==> src/rtl/spi_peripheral.sv <==
// Memory-mapped SPI mode-0 target: oversampled sclk/cs_n/mosi, RX FIFO, single-byte TX holding register.
// Pin timing assumes sclk half-period >= 4 clk so every synced edge is seen exactly once.
module spi_peripheral #(
  parameter logic [31:0] ADDR      = 32'hd100,
  parameter int          RX_DEPTH  = 4,
  parameter logic [7:0]  IDLE_BYTE = 8'hFF
) (
  input  logic        clk,
  input  logic        reset,
  input  logic [31:0] addr,
  input  logic [31:0] wdata,
  input  logic [3:0]  wmask,
  input  logic        wen,
  input  logic        ren,
  output logic [31:0] rdata,
  output logic        ready,
  output logic        active,
  output logic        irq,
  input  logic        sclk,
  input  logic        cs_n,
  input  logic        mosi,
  output logic        miso,
  output logic        miso_oe
);

  localparam int AW = $clog2(RX_DEPTH);
  localparam int CW = AW + 1;
  localparam logic [CW-1:0] DEPTH_C = CW'(RX_DEPTH);

  typedef enum logic {ST_IDLE = 1'b0, ST_SHIFT = 1'b1} state_e;

  state_e        state_q;
  logic [2:0]    bitcnt_q;
  logic [7:0]    rx_sr_q;
  logic [7:0]    tx_sr_q;
  logic [1:0]    sclk_sync_q;
  logic [1:0]    cs_sync_q;
  logic [1:0]    mosi_sync_q;
  logic          sclk_prev_q;
  logic          cs_prev_q;
  logic [2:0]    ctrl_q;            // {irq_tx_en, irq_rx_en, enable}
  logic          flush_q;
  logic          hold_v_q, hold_v_d;
  logic [7:0]    hold_q, hold_d;
  logic [3:0]    sticky_q, sticky_d; // {tx_ovf, abort, tx_underrun, rx_overrun}
  logic [7:0]    mem_q [RX_DEPTH];
  logic [AW-1:0] wptr_q, wptr_d;
  logic [AW-1:0] rptr_q, rptr_d;
  logic [CW-1:0] count_q, count_d;

  logic sel_status_s, sel_ctrl_s, sel_tx_s, sel_rx_s;
  logic wr_ctrl_s, wr_status_s, wr_tx_s, rd_rx_s;
  logic sclk_rise_s, sclk_fall_s, cs_fall_s, cs_rise_s;
  logic en_s, in_shift_s, start_s, stop_s, bit_s, fall_s, reload_s;
  logic consume_s, push_s, push_ok_s, pop_s, full_s, nonempty_s;
  logic overrun_set_s, underrun_set_s, abort_set_s, tx_ovf_set_s;
  logic [7:0]  rx_byte_s, tx_load_s, head_s;
  logic [3:0]  w1c_s, cnt_field_s;
  logic [4:0]  cnt_ext_s;
  logic [31:0] status_s;
  logic        unused_s;

  assign unused_s = ^{wdata[31:8], wmask[3:1]};

  // Bus address decode and strobes.
  assign sel_status_s = (addr == ADDR);
  assign sel_ctrl_s   = (addr == ADDR + 32'd4);
  assign sel_tx_s     = (addr == ADDR + 32'd8);
  assign sel_rx_s     = (addr == ADDR + 32'd12);
  assign wr_ctrl_s    = wen & sel_ctrl_s & wmask[0];
  assign wr_status_s  = wen & sel_status_s & wmask[0];
  assign wr_tx_s      = wen & sel_tx_s & wmask[0];
  assign rd_rx_s      = ren & sel_rx_s;

  // Edges are taken between the second sync stage and a third history flop.
  assign sclk_rise_s = sclk_sync_q[1] & ~sclk_prev_q;
  assign sclk_fall_s = ~sclk_sync_q[1] & sclk_prev_q;
  assign cs_fall_s   = ~cs_sync_q[1] & cs_prev_q;
  assign cs_rise_s   = cs_sync_q[1] & ~cs_prev_q;

  assign en_s       = ctrl_q[0];
  assign in_shift_s = en_s & (state_q == ST_SHIFT);
  assign start_s    = en_s & (state_q == ST_IDLE) & cs_fall_s;
  assign stop_s     = in_shift_s & cs_rise_s;
  assign bit_s      = in_shift_s & ~cs_rise_s & sclk_rise_s;
  assign fall_s     = in_shift_s & ~cs_rise_s & sclk_fall_s;
  assign reload_s   = fall_s & (bitcnt_q == 3'd0);
  assign consume_s  = start_s | reload_s;
  assign push_s     = bit_s & (bitcnt_q == 3'd7);
  assign rx_byte_s  = {rx_sr_q[6:0], mosi_sync_q[1]};
  assign tx_load_s  = hold_v_q ? hold_q : IDLE_BYTE;

  assign full_s         = (count_q == DEPTH_C);
  assign nonempty_s     = (count_q != {CW{1'b0}});
  assign push_ok_s      = push_s & ~full_s & ~flush_q;
  assign pop_s          = rd_rx_s & nonempty_s;
  assign overrun_set_s  = push_s & full_s;
  assign underrun_set_s = consume_s & ~hold_v_q;
  assign abort_set_s    = stop_s & (bitcnt_q != 3'd0);
  assign head_s         = nonempty_s ? mem_q[rptr_q] : 8'd0;

  // Two-stage synchronizers plus edge-history flops for the SPI pins.
  always_ff @(posedge clk) begin
    if (reset) begin
      sclk_sync_q <= 2'b00;
      cs_sync_q   <= 2'b11;
      mosi_sync_q <= 2'b00;
      sclk_prev_q <= 1'b0;
      cs_prev_q   <= 1'b1;
    end else begin
      sclk_sync_q <= {sclk_sync_q[0], sclk};
      cs_sync_q   <= {cs_sync_q[0], cs_n};
      mosi_sync_q <= {mosi_sync_q[0], mosi};
      sclk_prev_q <= sclk_sync_q[1];
      cs_prev_q   <= cs_sync_q[1];
    end
  end

  // Frame FSM with shift registers; disabling the block parks it in IDLE.
  always_ff @(posedge clk) begin
    if (reset) begin
      state_q  <= ST_IDLE;
      bitcnt_q <= 3'd0;
      rx_sr_q  <= 8'd0;
      tx_sr_q  <= 8'd0;
    end else if (!en_s) begin
      state_q  <= ST_IDLE;
      bitcnt_q <= 3'd0;
    end else begin
      case (state_q)
        ST_IDLE: begin
          if (start_s) begin
            state_q  <= ST_SHIFT;
            bitcnt_q <= 3'd0;
            tx_sr_q  <= tx_load_s;
          end
        end
        ST_SHIFT: begin
          if (stop_s) begin
            state_q  <= ST_IDLE;
            bitcnt_q <= 3'd0;
          end else if (bit_s) begin
            rx_sr_q  <= rx_byte_s;
            bitcnt_q <= bitcnt_q + 3'd1;   // wraps to 0 after the eighth bit
          end else if (reload_s) begin
            tx_sr_q  <= tx_load_s;
          end else if (fall_s) begin
            tx_sr_q  <= {tx_sr_q[6:0], 1'b0};
          end
        end
        default: begin
          state_q  <= ST_IDLE;
          bitcnt_q <= 3'd0;
        end
      endcase
    end
  end

  // Control register; flush is a one-cycle pulse acted on by the FIFO next cycle.
  always_ff @(posedge clk) begin
    if (reset) begin
      ctrl_q  <= 3'd0;
      flush_q <= 1'b0;
    end else if (wr_ctrl_s) begin
      ctrl_q  <= wdata[2:0];
      flush_q <= wdata[3];
    end else begin
      flush_q <= 1'b0;
    end
  end

  // Holding register next state: a write in the consume cycle refills it.
  always_comb begin
    hold_v_d     = hold_v_q;
    hold_d       = hold_q;
    tx_ovf_set_s = 1'b0;
    if (consume_s) begin
      hold_v_d = 1'b0;
    end else begin
      hold_v_d = hold_v_q;
    end
    if (wr_tx_s) begin
      if (hold_v_q && !consume_s) begin
        tx_ovf_set_s = 1'b1;
      end else begin
        hold_d   = wdata[7:0];
        hold_v_d = 1'b1;
      end
    end else begin
      hold_d = hold_q;
    end
  end

  // Sticky status: a set in the same cycle overrides a W1C.
  always_comb begin
    w1c_s    = {4{wr_status_s}} & wdata[6:3];
    sticky_d = (sticky_q & ~w1c_s) |
               {tx_ovf_set_s, abort_set_s, underrun_set_s, overrun_set_s};
  end

  // RX FIFO pointer and occupancy next state.
  always_comb begin
    wptr_d  = wptr_q;
    rptr_d  = rptr_q;
    count_d = count_q;
    if (flush_q) begin
      wptr_d  = {AW{1'b0}};
      rptr_d  = {AW{1'b0}};
      count_d = {CW{1'b0}};
    end else begin
      if (push_ok_s) begin
        wptr_d = wptr_q + AW'(1);
      end else begin
        wptr_d = wptr_q;
      end
      if (pop_s) begin
        rptr_d = rptr_q + AW'(1);
      end else begin
        rptr_d = rptr_q;
      end
      case ({push_ok_s, pop_s})
        2'b10:   count_d = count_q + CW'(1);
        2'b01:   count_d = count_q - CW'(1);
        default: count_d = count_q;
      endcase
    end
  end

  // Holding, sticky and FIFO state registers.
  always_ff @(posedge clk) begin
    if (reset) begin
      hold_v_q <= 1'b0;
      hold_q   <= 8'd0;
      sticky_q <= 4'd0;
      wptr_q   <= {AW{1'b0}};
      rptr_q   <= {AW{1'b0}};
      count_q  <= {CW{1'b0}};
      for (int i = 0; i < RX_DEPTH; i++) begin
        mem_q[i] <= 8'd0;
      end
    end else begin
      hold_v_q <= hold_v_d;
      hold_q   <= hold_d;
      sticky_q <= sticky_d;
      wptr_q   <= wptr_d;
      rptr_q   <= rptr_d;
      count_q  <= count_d;
      if (push_ok_s) begin
        mem_q[wptr_q] <= rx_byte_s;
      end
    end
  end

  // rx_count field is 4 bits wide; a 16-deep FIFO reports 15 when full.
  always_comb begin
    cnt_ext_s         = 5'd0;
    cnt_ext_s[CW-1:0] = count_q;
    cnt_field_s       = cnt_ext_s[4] ? 4'hF : cnt_ext_s[3:0];
  end

  assign status_s = {20'd0, cnt_field_s, 1'b0, sticky_q,
                     en_s & ~cs_sync_q[1], ~hold_v_q, nonempty_s};

  // Combinational read mux; TXDATA is write-only.
  always_comb begin
    rdata = 32'd0;
    if (sel_status_s) begin
      rdata = status_s;
    end else if (sel_ctrl_s) begin
      rdata = {29'd0, ctrl_q};
    end else if (sel_rx_s) begin
      rdata = {23'd0, nonempty_s, head_s};
    end else begin
      rdata = 32'd0;
    end
  end

  assign ready   = 1'b1;
  assign active  = sel_status_s | sel_ctrl_s | sel_tx_s | sel_rx_s;
  assign irq     = (ctrl_q[1] & nonempty_s) | (ctrl_q[2] & ~hold_v_q);
  assign miso    = tx_sr_q[7];
  assign miso_oe = en_s & ~cs_sync_q[1];

endmodule

==> config.mk <==
export PLATFORM = asap7
export DESIGN_NAME = spi_peripheral
export DESIGN_NICKNAME = d
export VERILOG_FILES = /design/src/rtl/spi_peripheral.sv
export SDC_FILE = /design/constraint.sdc
export NUM_CORES = 1
export LEC_CHECK = 0
export ABC_AREA = 1
export BUFFER_PORTS_ARGS = -buffer_cell BUFx2_ASAP7_75t_R
export CELL_PAD_IN_SITES_DETAIL_PLACEMENT = 0
export CELL_PAD_IN_SITES_GLOBAL_PLACEMENT = 1
export CORE_ASPECT_RATIO = 0.6
export CORE_UTILIZATION = 46
export CORNER = WC
export CTS_CLUSTER_DIAMETER = 10
export DETAILED_ROUTE_END_ITERATION = 10
export PLACE_DENSITY_LB_ADDON = 0.05
export SLEW_MARGIN = 20
export SYNTH_ARGS = -nofsm -noshare
export SYNTH_HDL_FRONTEND = slang
export SYNTH_SLANG_ARGS = --single-unit
==> constraint.sdc <==
# times in ps, capacitances in fF
create_clock -name clk -period 1080 [get_ports clk]
set_input_delay 54 -clock clk [delete_from_list [all_inputs] [get_ports clk]]
set_output_delay 54 -clock clk [all_outputs]
set_load 5 [all_outputs]
# Word-level counts from Yosys, hierarchy flattened
# Memories as Yosys holds them, arrays and structs flattened. A register that Yosys moved wholly into a read port is not among the register bits.
# Cells that the tools add are included.
[word_totals]
register_bits = 51
ram_bits = 32
inputBits = 75
out_inout_bits = 37
memories = 1
[memory_table]
columns = ["memory", "words", "word_bits", "read_ports", "rd_ports_with_merged_regs", "write_ports", "line", "source"]
rows = [
  ["mem_q", 4, 8, 1, 1, 4, "46", "logic [7:0] mem_q [RX_DEPTH];"],
]
[op_classes]
add_sub_neg = 5
eq_ne = 13
muxes = 34
bitwise_logic = 51
reduce_logical = 14
[op_table]
columns = ["operator", "n"]
rows = [
  ["$eq A32 B16 Y1 const B", 4],
  ["$mux W8", 8],
  ["$and A1 B1 Y1", 29],
  ["$mux W9", 2],
  ["$pmux W8 S2", 1],
  ["$mux W1", 13],
  ["$not A1 Y1", 13],
  ["$pmux W3 S2", 2],
  ["$mux W11", 1],
  ["$mux W3", 3],
  ["$and A4 B4 Y4", 2],
  ["$reduce_or A8 Y1", 1],
  ["$add A3 B1 Y3 const B", 2],
  ["$eq A3 B3 Y1 const B", 2],
  ["$mux W2", 3],
  ["$ne A2 B2 Y1 const B", 3],
  ["$ne A3 B1 Y1 const B", 2],
  ["$reduce_bool A3 Y1", 2],
  ["$reduce_or A2 Y1", 3],
  ["$or A1 B1 Y1", 5],
  ["$reduce_and A5 Y1", 1],
  ["$add A2 B1 Y2 const B", 2],
  ["$not A4 Y4", 1],
  ["$or A4 B4 Y4", 1],
  ["other kinds (10)", 11],
]

# Longest topological paths before layout
# Gate-level depths: netlist of run 1.
[logic_depth]
ltp_word = 13
ltp_mapped = 12
ltp_nobuf = 10

# Least setup slack after synthesis of run 1
# OpenSTA, ideal clock, no wires.
[synth_timing]
kind = "register -> register"
startpoint = "register ctrl_q[0]"
endpoint = "memory mem_q[2][0]"
arrival_ps = 437.8
path_slack_ps = 611.8
path_stages_with_launch = 10
period_less_slack_ps = 468.2
cell_sequence = "DFFHQNx1 INVx1 AND4x1 BUFx6f NAND3x2 NOR2x2 INVx1 OR3x1 BUFx3 OAI22x1"
[synth_rtl]
columns = ["item", "line", "source"]
rows = [
  ["start: declaration", "41", "logic [2:0] ctrl_q;"],
  ["start signal: assignment", "165", "ctrl_q <= wdata[2:0];"],
  ["end: declaration", "46", ""],
]

==> reports/qor_table.md, run 1 <==
| Metric | This run |
| --- | --- |
| Number of flip-flops and latches in the synthesized netlist | 85 |
| Overall global routing resource usage | 8.01% |
| Most common library cells after synthesis | DFFHQNx1, AO21x1, INVx1 |
| Global-route wire length before repair | 1990 µm |
| Top cells by area in the synthesized netlist | DFFHQNx1, AO21x1, NAND2x1, NOR2x1, AOI21x1 |
| Initial core utilization | 47.4% |
| Maximum clock skew at final layout | 6.33 ps |
| Pin count of the biggest net entering global routing | 30 |
| Area of the mapped netlist | 64.2 µm² |
| Static Leak | 0.918 µW |
| Vertical die dimension | 11.1 µm |
| Crit-path max FO | 17 |
| Peak supply drop | 0.682 mV |
| Post-layout nets | 665 |
| Max-cap violation count | 0 |
| Leftover overflow at the end of global routing | 0 |
| Hold Crit Class | input port to register |
| Slew of the pin with the lowest slew margin | 207 ps |
| Post-route total power | 136 µW |
| Number of failing hold endpoints at the final stage | 0 |
| Clock-pin transition on the worst setup and hold timing paths | 39 ps |
| Number of pins exceeding their max-slew limit in the final report | 0 |
| Yosys warnings | 1 |
| Final period demand of the worst path | 660 ps |
| Count of nets left with antenna violations after detail routing | 0 |
| Fraction of the yosys area taken by sequential cells | 38.6% |
| Startpoint kind of the worst setup timing path | register |
| DRC Markers | 0 |
| Total negative setup slack | 0 ps |
| Highest achievable clock rate | 1.51 GHz |
| Pre-antenna DRT Iters | 3 |
| Setup crit end kind | output pin |
| Die extent in x | 17.2 µm |
| Status | completed |
| Post-Syn Area per Cell | 0.123 µm² |
| Netlist cell types | 33 |
| Area of the die | 192 µm² |
| Vias in the first global route | 4,150 |
| Detailed-route via count | 4,437 |
| Core Footprint | 135 µm² |
| Ratio of total power to cell area | 1880 mW/mm² |
| Clock Latency Late Sink | 95 ps |
| # IOs | 112 |
| Worst Setup Path Type | register to output pin |
| Estimated wirelength of the detail-placed design | 983 µm |
| Std cell rows | 33 |
| Setup ws final | 420 ps |
| Number of buffers inserted during clock tree synthesis | 9 |
| Share of layout cells above drive strength 1 | 25.0% |
| Most frequent cell after synthesis | DFFHQNx1 |
| CTS Buffer Depth | 2 |
| Proportion of netlist area held by the largest area contributor | 38.6% |
| Post-route fraction of the period consumed by the critical path | 61.1% |
| Leading area contributor after synthesis | DFFHQNx1 |
| Detailed-route wire length | 1240 µm |
| Clock tree from TritonCTS | built |
| Count of port buffers added during placement | 62 |
| Data arrival time at the worst-slack endpoint | 606 ps |
| Final count of negative-setup-slack endpoints | 0 |
| Per-cell routed wire length | 1.87 µm |
| Worst setup slack before clock tree synthesis | 488 ps |
| Post-synthesis to final-layout area growth | 12.8% |
| Number of H-tree levels | 3 |
| Initial DRC count | 84 |
| Root Driver | BUFx4 |
| Clock sinks | 85 |
| Fillers | 732 |
| Diodes inserted | 0 |
| GPL Wtd Cong | 0.569 |
| RSZ-0062 raised after global routing | no |
| Data required time at the worst endpoint | 1026 ps |
| Async set-reset flop share out of synthesis | 0% |
| Prevailing post-synth register cell | DFFHQNx1 |
| Fraction of the core area covered by cells at the end of the flow | 53.5% |
| Average via count per standard cell | 6.71 |
| Rel. slew slack | 35.2% |
| Gate count after technology mapping | 520 |
==> area by class of cell <==
| class | count | area, µm² | share of cell area [%] |
|---|---|---|---|
| tap | 66 | 1.92 | 2.66 |
| inverter | 64 | 2.84 | 3.93 |
| multi-input combinational | 328 | 33.3 | 46.0 |
| clock inverter | 2 | 0.423 | 0.585 |
| timing repair buffer | 80 | 6.27 | 8.67 |
| sequential | 85 | 24.8 | 34.3 |
| tie | 22 | 0.962 | 1.33 |
| clock buffer | 14 | 1.87 | 2.58 |
==> repair_timing <==
item | in CTS | in global routing
setup buffers | 0 | 0
hold buffers | 9 | 1
endpoints found under the hold margin | 9 | 1
resized for setup | 0 | 0
==> per-layer routing <==
| layer | vias to the layer above | track usage [%] | routed length (µm) |
|---|---|---|---|
| M7 | - | 0 | 0 |
| M2 | 2353 | 21.3 | 605 |
| M5 | 0 | 0.849 | 18 |
| M6 | 0 | 0 | 0 |
| M4 | 35 | 4.73 | 144 |
| M3 | 225 | 12.4 | 466 |
| M1 | 1824 | - | - |
==> per-stage QoR <==
| stage | hold WS (ps) | area, µm² | instances |
|---|---|---|---|
| 2_1_floorplan | 58.2 | 65.0 | 540 |
| 3_3_place_gp | 70.0 | 68.4 | 629 |
| 3_5_place_dp | 70.3 | 68.7 | 631 |
| 4_1_cts | 3.99 | 71.6 | 656 |
| 5_1_grt | 3.55 | 72.3 | 661 |
| 6_report | 8.94 | 72.3 | 661 |
==> final timing paths <==
path                                  endpoint  slack (ps)            from  cells after the start
worst max-delay path                  rdata[1]         420        register                      6
worst min-delay path                 hold_q[4]           9        wdata[4]                      3
worst max register to register     mem_q[2][2]         483       ctrl_q[0]                      7
worst min register to register  mosi_sync_q[1]          68  mosi_sync_q[0]                      1
==> sequential cells by signal, indices dropped and copies added (netlist names), 3 cells and up, named ones only <==
| signal | flops |
|---|---|
| ctrl_q | 3 |
| hold_q | 8 |
| mem_q | 32 |
| count_q | 3 |
| tx_sr_q | 8 |
| sticky_q | 4 |
| rx_sr_q | 7 |
| bitcnt_q | 3 |
==> cells in the final DEF, fill, tap and decap left out, types with 11 or more instances in the layout <==
cell      synthesis  final
DFFHQNx1         85     85
OA21x2           30     30
AND3x1           13     13
AO21x1           77     77
AOI21x1          33     33
INVx1            62     62
BUFx2            36     75
NAND2x1          46     46
NOR2x1           46     46
OAI21x1          15     15
OAI22x1          16     16
TIELOx1           1     21
NAND3x1          11     11
AND2x2           13     13
==> critical path, cell delays in order (launching register included) <==
cell,delay (ps)
DFFHQNx1,166
INVx1,136
AO21x1,60
AO21x1,38
AOI21x1,20
AO221x1,40
BUFx2,44
==> kinds of logic (layout without fill, tap and decap cells) <==
family                 count (synthesis)  after routing  share of synthesized area [%]
AOI/OAI and AO/OA                    178            178                           29.2
buffers and inverters                105            160                           9.39
DFF                                   85             85                           38.6
other                                  2             22                          0.136
and+or+nand+nor                      150            150                           22.7
==> power breakdown <==
part | internal (µW) | total, µW | leakage (µW) | switching (µW)
registers | 73.0 | 73.4 | 0.216 | 0.184
clock network | 26.4 | 52.4 | 0.0374 | 26.0
logic | 3.44 | 10.1 | 0.665 | 6.00
Power figures use the tool's default switching activity.
==> inputs of run 2 (changes only) <==
--- a/config.mk
+++ b/config.mk
@@ -10,7 +10,7 @@
 export CELL_PAD_IN_SITES_DETAIL_PLACEMENT = 0
 export CELL_PAD_IN_SITES_GLOBAL_PLACEMENT = 1
 export CORE_ASPECT_RATIO = 0.6
-export CORE_UTILIZATION = 46
+export CORE_UTILIZATION = 43
 export CORNER = WC
 export CTS_CLUSTER_DIAMETER = 10
 export DETAILED_ROUTE_END_ITERATION = 10
==> constraint.sdc (replaced) <==
# times in ps, capacitances in fF
create_clock -name clk -period 680 [get_ports clk]
set_input_delay 34 -clock clk [delete_from_list [all_inputs] [get_ports clk]]
set_output_delay 34 -clock clk [all_outputs]
set_load 5 [all_outputs]
==> run 2 against run 1 <==
Clock power is 49% higher. Clock skew increased by 1.9 ps. Critical endpoint is now rdata[6]. Sequential cell count did not move. Non-clock buffer count grew 12. Via count increased by 0.79%. Largest cell class unchanged.
==> reports/qor_table.md, run 2 (synthesis gave the netlist of run 1 again) <==
| Metric | This run | Change |
| --- | --- | --- |
| Peak supply drop | 1.10 mV | +61% |
| Post-route fraction of the period consumed by the critical path | 85.9% |  |
| Final count of negative-setup-slack endpoints | 0 | unchanged |
| Clock-pin transition on the worst setup and hold timing paths | 45 ps | +6 ps |
| Post-synthesis to final-layout area growth | 13.4% |  |
| Clock Latency Late Sink | 97 ps | +3 ps |
| Most frequent standard cell in the layout excluding fill and tap cells | BUFx2 |  |
| Pin count of the biggest net entering global routing | 25 | -17% |
| Total negative setup slack | 0 ps | unchanged |
| Fraction of the core area covered by cells at the end of the flow | 50.4% | -3.1 points |
| Clock tree from TritonCTS | built |  |
| Data arrival time at the worst-slack endpoint | 550 ps | -56 ps |
| GPL Wtd Cong | 0.566 | -0.60% |
| Initial core utilization | 44.5% | -3.0 points |
| FF/Latch Area | 24.8 µm² | unchanged |
| Crit-path max FO | 7 | -10 |
| Count of nets left with antenna violations after detail routing | 0 | unchanged |
| Detailed-route via count | 4,472 | +0.79% |
| Number of H-tree levels | 3 | unchanged |
| Estimated wirelength of the detail-placed design | 1010 µm | +3.1% |
| Net switching fraction of the power | 26.1% | +2.4 points |
| Logic gate share of total power | 7.5% | about the same |
| Switching power total | 54.9 µW | +71% |
| CTS Buffer Depth | 2 | unchanged |
| Largest registers | mem_q x32, hold_q x8, tx_sr_q x8 |  |
| Initial DRC count | 93 | +11% |
| Vertical die dimension | 11.5 µm | +2.8% |
| Worst Setup Path Type | register to output pin |  |
| Global-route wire length before repair | 2070 µm | +4.2% |
| Internal power consumption | 155 µW | +50% |
| Status | completed |  |
| Core Footprint | 144 µm² | +6.7% |
| Detailed-route wire length | 1290 µm | +4.7% |
| Commonest non-fill, non-tap cells in the layout | BUFx2, DFFHQNx1, AO21x1 |  |
| Multi-input gate area in the final layout | 33.3 µm² | unchanged |
| Area of the die | 204 µm² | +5.9% |
| Per-cell routed wire length | 1.92 µm | +2.5% |
| Fillers | 791 | +8.1% |
| Setup ws final | 96.0 ps | -324 ps |
| Post-Layout Inst Area | 72.8 µm² | +0.60% |
| Number of buffers inserted during clock tree synthesis | 9 | unchanged |
| Share of layout cells above drive strength 1 | 26.5% | +1.5 points |
| Diodes inserted | 0 | unchanged |
| Root Driver | BUFx4 |  |
| Std cell rows | 34 | +3.0% |
| Worst hold slack after final layout | 2.19 ps | -6.76 ps |
| Count of port buffers added during placement | 62 | unchanged |
| Max FFs per register | 32 | unchanged |
| Max-cap violation count | 0 | unchanged |
| Final period demand of the worst path | 584 ps |  |
| Startpoint kind of the worst setup timing path | register |  |
| Slew of the pin with the lowest slew margin | 237 ps | +29.6 ps |
| Die extent in x | 17.8 µm | +3.0% |
| Worst setup slack before clock tree synthesis | 147 ps | -341 ps |
| Register with the most flip-flops | mem_q |  |
| Static Leak | 0.918 µW | about the same |
| Number of failing hold endpoints at the final stage | 0 | unchanged |
| Pre-antenna DRT Iters | 4 | +1 |
| Number of pins exceeding their max-slew limit in the final report | 0 | unchanged |
| Number of gates given a new drive strength after cts | 0 | unchanged |
| Overall global routing resource usage | 7.86% | -0.15 points |
| Hold Crit Class | input port to register |  |
| Leftover overflow at the end of global routing | 0 | unchanged |
| Setup crit end kind | output pin |  |
| # IOs | 112 | unchanged |
| Hold Buf Count CTS | 23 | +14 |
| Instance area at placement | 68.6 µm² | about the same |
| Vias in the first global route | 4,197 | +1.1% |
| Clock sinks | 85 | unchanged |
| Data required time at the worst endpoint | 646 ps | -380 ps |
| Post-layout nets | 677 | +1.8% |
| Clk pwr share | 37.2% | -1.4 points |
| DRC Markers | 0 | unchanged |
| Maximum clock skew at final layout | 8.22 ps | +1.89 ps |
| Highest achievable clock rate | 1.71 GHz |  |
| Post-CTS setup buffers | 0 | unchanged |
| Average via count per standard cell | 6.63 | -1.3% |
| RSZ-0062 raised after global routing | no |  |
| Ratio of total power to cell area | 2890 mW/mm² | +54% |
| Proportion of power drawn by flip-flops and latches | 55.3% | +1.3 points |
| Rel. slew slack | 25.9% | -9.3 points |
run 2: power by group through the flow:
stage	clock network [µW]	logic [µW]	registers [µW]
final	78.2	15.8	116
after detailed placement	0	14.1	121
after floorplan	0	10.9	121
after CTS	79.6	15.7	116
after global routing	82.8	16.6	116
after global placement	0	14.0	121
run 2: metal layers:
layer  vias up  GRT usage, %  wire, µm
M7           -             0         0
M6           0             0         0
M5           0          2.11        38
M4          41          3.57       114
M3         194          12.8       515
M2        2389          20.3       624
M1        1848             -         -
run 2: area by class of cell:
cell class              count  share of cell area (%)
clock buffers              11                    1.82
clock inverters             5                    1.12
inverters                  64                    3.91
multi-input cells         328                    45.7
flip-flops and latches     85                    34.1
well taps                  68                    2.72
tie cells                  22                    1.32
repair buffers             92                    9.34
run 2: per-stage QoR:
| stage | power [µW] | instances |
|---|---|---|
| final | 210 | 675 |
| after global routing | 216 | 675 |
| after CTS | 212 | 672 |
| after detailed placement | 136 | 633 |
| after global placement | 135 | 633 |
| after floorplan | 132 | 540 |
run 2: worst max-delay path: stages, from the launching register on:
cell and delay [ps]:
DFFHQNx1 110, NAND2x1 55, NOR2x1 36, NOR3x1 53
INVx1 69, AO21x1 59, OAI21x1 17, BUFx2 49
run 2: path summary, 6_finish.rpt:
check,cells past startpoint,endpoint,slack [ps],start
max reg2reg,7,mem_q[0][6],124,ctrl_q[0]
min,4,sticky_q[3],2,wdata[6]
min reg2reg,1,cs_sync_q[1],67,cs_sync_q[0]
max,7,rdata[6],96,count_q[1]
==> inputs of run 3 (changes only) <==
==> constraint.sdc (replaced) <==
# times in ps, capacitances in fF
create_clock -name clk -period 680 [get_ports clk]
set_input_delay 136 -clock clk [delete_from_list [all_inputs] [get_ports clk]]
set_output_delay 136 -clock clk [all_outputs]
set_load 5 [all_outputs]
==> run 3 against run 2 <==
Power is 6.7% higher. Final cell count decreased by 3.1%. Design area decreased by 1.4%. Combinational power decreased by 10%. Hold slack better by 62 ps. Sequential cell count is the same. Critical endpoint is now rdata[0].
==> reports/qor_table.md, run 3 (synthesis gave the netlist of run 1 again) <==
| Metric | This run | Change |
| --- | --- | --- |
| Status | completed |  |
| Detailed-route via count | 4,416 | -1.3% |
| Die extent in x | 17.8 µm | unchanged |
| Fraction of the core area covered by cells at the end of the flow | 49.7% | -0.72 points |
| Average via count per standard cell | 6.75 | +1.9% |
| Post-synthesis to final-layout area growth | 11.8% |  |
| Fillers | 770 | -2.7% |
| Estimated wirelength of the detail-placed design | 1020 µm | +0.90% |
| Count of port buffers added during placement | 62 | unchanged |
| Commonest non-fill, non-tap cells in the layout | DFFHQNx1, AO21x1, BUFx2 |  |
| Proportion of power drawn by flip-flops and latches | 51.9% | -3.4 points |
| Vertical die dimension | 11.5 µm | unchanged |
| Worst hold slack after final layout | 64.2 ps | +62.1 ps |
| Initial DRC count | 66 | -29% |
| Most frequent standard cell in the layout excluding fill and tap cells | DFFHQNx1 |  |
| Net switching fraction of the power | 23.3% | -2.8 points |
| Largest registers | mem_q x32, hold_q x8, tx_sr_q x8 |  |
| Worst Hold Launch | mosi |  |
| Crit-path max FO | 9 | +2 |
| Number of buffers inserted during clock tree synthesis | 9 | unchanged |
| Total negative setup slack | 0 ps | unchanged |
| Initial core utilization | 44.5% | unchanged |
| Per-cell routed wire length | 1.94 µm | +1.5% |
| Clock-pin transition on the worst setup and hold timing paths | 44 ps | -2 ps |
| Clock Latency Late Sink | 96 ps | about the same |
| Number of gates given a new drive strength after cts | 0 | unchanged |
| Clock sinks | 85 | unchanged |
| Register with the most flip-flops | mem_q |  |
| Maximum clock skew at final layout | 7.37 ps | -0.857 ps |
| Leftover overflow at the end of global routing | 0 | unchanged |
| Final period demand of the worst path | 647 ps | +63.0 ps |
| Core Footprint | 144 µm² | unchanged |
| Number of H-tree levels | 3 | unchanged |
| Internal power consumption | 171 µW | +11% |
| Reg-to-reg critical path startpoint | ctrl_q[0] |  |
| Clock tree from TritonCTS | built |  |
| Final count of negative-setup-slack endpoints | 0 | unchanged |
| CTS Buffer Depth | 2 | unchanged |
| Post-route fraction of the period consumed by the critical path | 95.1% | +9.3 points |
| Worst Setup Path Type | register to output pin |  |
| Clk pwr share | 41.8% | +4.6 points |
| Highest achievable clock rate | 1.55 GHz | -9.7% |
| Hold Crit Class | input port to register |  |
| Switching power total | 52.3 µW | -4.8% |
| Data required time at the worst endpoint | 544 ps | -102 ps |
| Pin count of the biggest net entering global routing | 21 | -16% |
| Max FFs per register | 32 | unchanged |
| Std cell rows | 34 | unchanged |
| Hold Buf Count CTS | 0 | -100% |
| DRC Markers | 0 | unchanged |
| Max-cap violation count | 0 | unchanged |
| Slew of the pin with the lowest slew margin | 205 ps | -32.4 ps |
| Setup crit end kind | output pin |  |
| Overall global routing resource usage | 7.67% | -0.19 points |
| Detailed-route wire length | 1270 µm | -1.6% |
| Post-layout nets | 656 | -3.1% |
| Peak supply drop | 1.02 mV | -7.6% |
| Vias in the first global route | 4,045 | -3.6% |
| Rel. slew slack | 36.0% | +10 points |
| GPL Wtd Cong | 0.565 | -0.23% |
| RSZ-0062 raised after global routing | no |  |
| Logic gate share of total power | 6.3% | -1.2 points |
| Post-CTS setup buffers | 0 | unchanged |
| Data arrival time at the worst-slack endpoint | 511 ps | -39 ps |
| Diodes inserted | 0 | unchanged |
| Share of layout cells above drive strength 1 | 23.9% | -2.6 points |
| FF-to-FF path depth | 8 | +1 |
| Area of the die | 204 µm² | unchanged |
| Startpoint kind of the worst setup timing path | register |  |
| Count of nets left with antenna violations after detail routing | 0 | unchanged |
| Static Leak | 0.911 µW | -0.85% |
| Crit path capture | rdata[0] |  |
| Pre-antenna DRT Iters | 2 | -2 |
| Register-to-register setup slack | 148 ps | +24 ps |
| Global-route wire length before repair | 2000 µm | -3.5% |
| Ratio of total power to cell area | 3130 mW/mm² | +8.2% |
| Number of failing hold endpoints at the final stage | 0 | unchanged |
| Root Driver | BUFx4 |  |
| Destination of the worst register-to-register timing path | mem_q[3][6] |  |
| # IOs | 112 | unchanged |
| Number of pins exceeding their max-slew limit in the final report | 0 | unchanged |
==> run 3: power groups by stage <==
stage	Clock [µW]	Sequential (µW)	Combinational, µW
2_1_floorplan	0	121	10.9
6_report	93.8	116	14.2
5_1_grt	98.8	116	14.9
3_3_place_gp	0	122	14.1
3_5_place_dp	0	122	14.2
4_1_cts	95.2	116	14.2
==> run 3: how the worst min path moves through the flow <==
stage / cells past startpoint / end / slack (ps)
2_1_floorplan: 1 / cs_sync_q[1] / 67
3_3_place_gp: 1 / sclk_sync_q[1] / 73
3_5_place_dp: 1 / sclk_sync_q[1] / 72
4_1_cts: 2 / mosi_sync_q[0] / 61
5_1_grt: 2 / mosi_sync_q[0] / 56
6_report: 2 / mosi_sync_q[0] / 64
==> run 3: layout make-up <==
class / instances / area (µm²) / area share (%)
Multi-Input combinational cell: 328 / 33.3 / 46.4
Sequential cell: 85 / 24.8 / 34.6
Timing Repair Buffer: 71 / 5.26 / 7.34
Inverter: 64 / 2.84 / 3.96
Clock buffer: 13 / 2.11 / 2.95
Tap cell: 68 / 1.98 / 2.76
Tie cell: 22 / 0.962 / 1.34
Clock inverter: 3 / 0.525 / 0.732
==> run 3: through the flow <==
| stage | setup WS [ps] | cell area (µm²) | cells | power (µW) |
|---|---|---|---|---|
| final | 33.0 | 71.7 | 654 | 224 |
| after global routing | 11.3 | 71.7 | 654 | 230 |
| after CTS | 33.0 | 71.5 | 652 | 226 |
| after detailed placement | 42.8 | 68.9 | 636 | 136 |
| after global placement | 43.7 | 68.9 | 636 | 136 |
| after floorplan | 109 | 65.0 | 540 | 132 |
==> run 3: critical path, stage by stage (launching register included) <==
cell and delay, ps:
DFFHQNx1 129, INVx1 87, AOI21x1 28, AO32x1 54, AO21x1 33, OA22x2 39, BUFx2 43
==> run 3: metal layers <==
| layer | routed length [µm] | GRT usage, % | vias up |
|---|---|---|---|
| M2 | 620 | 20.5 | 2348 |
| M7 | 0 | 0 | - |
| M1 | - | - | 1806 |
| M4 | 128 | 3.53 | 40 |
| M6 | 0 | 0 | 0 |
| M3 | 490 | 12.1 | 222 |
| M5 | 33 | 1.88 | 0 |
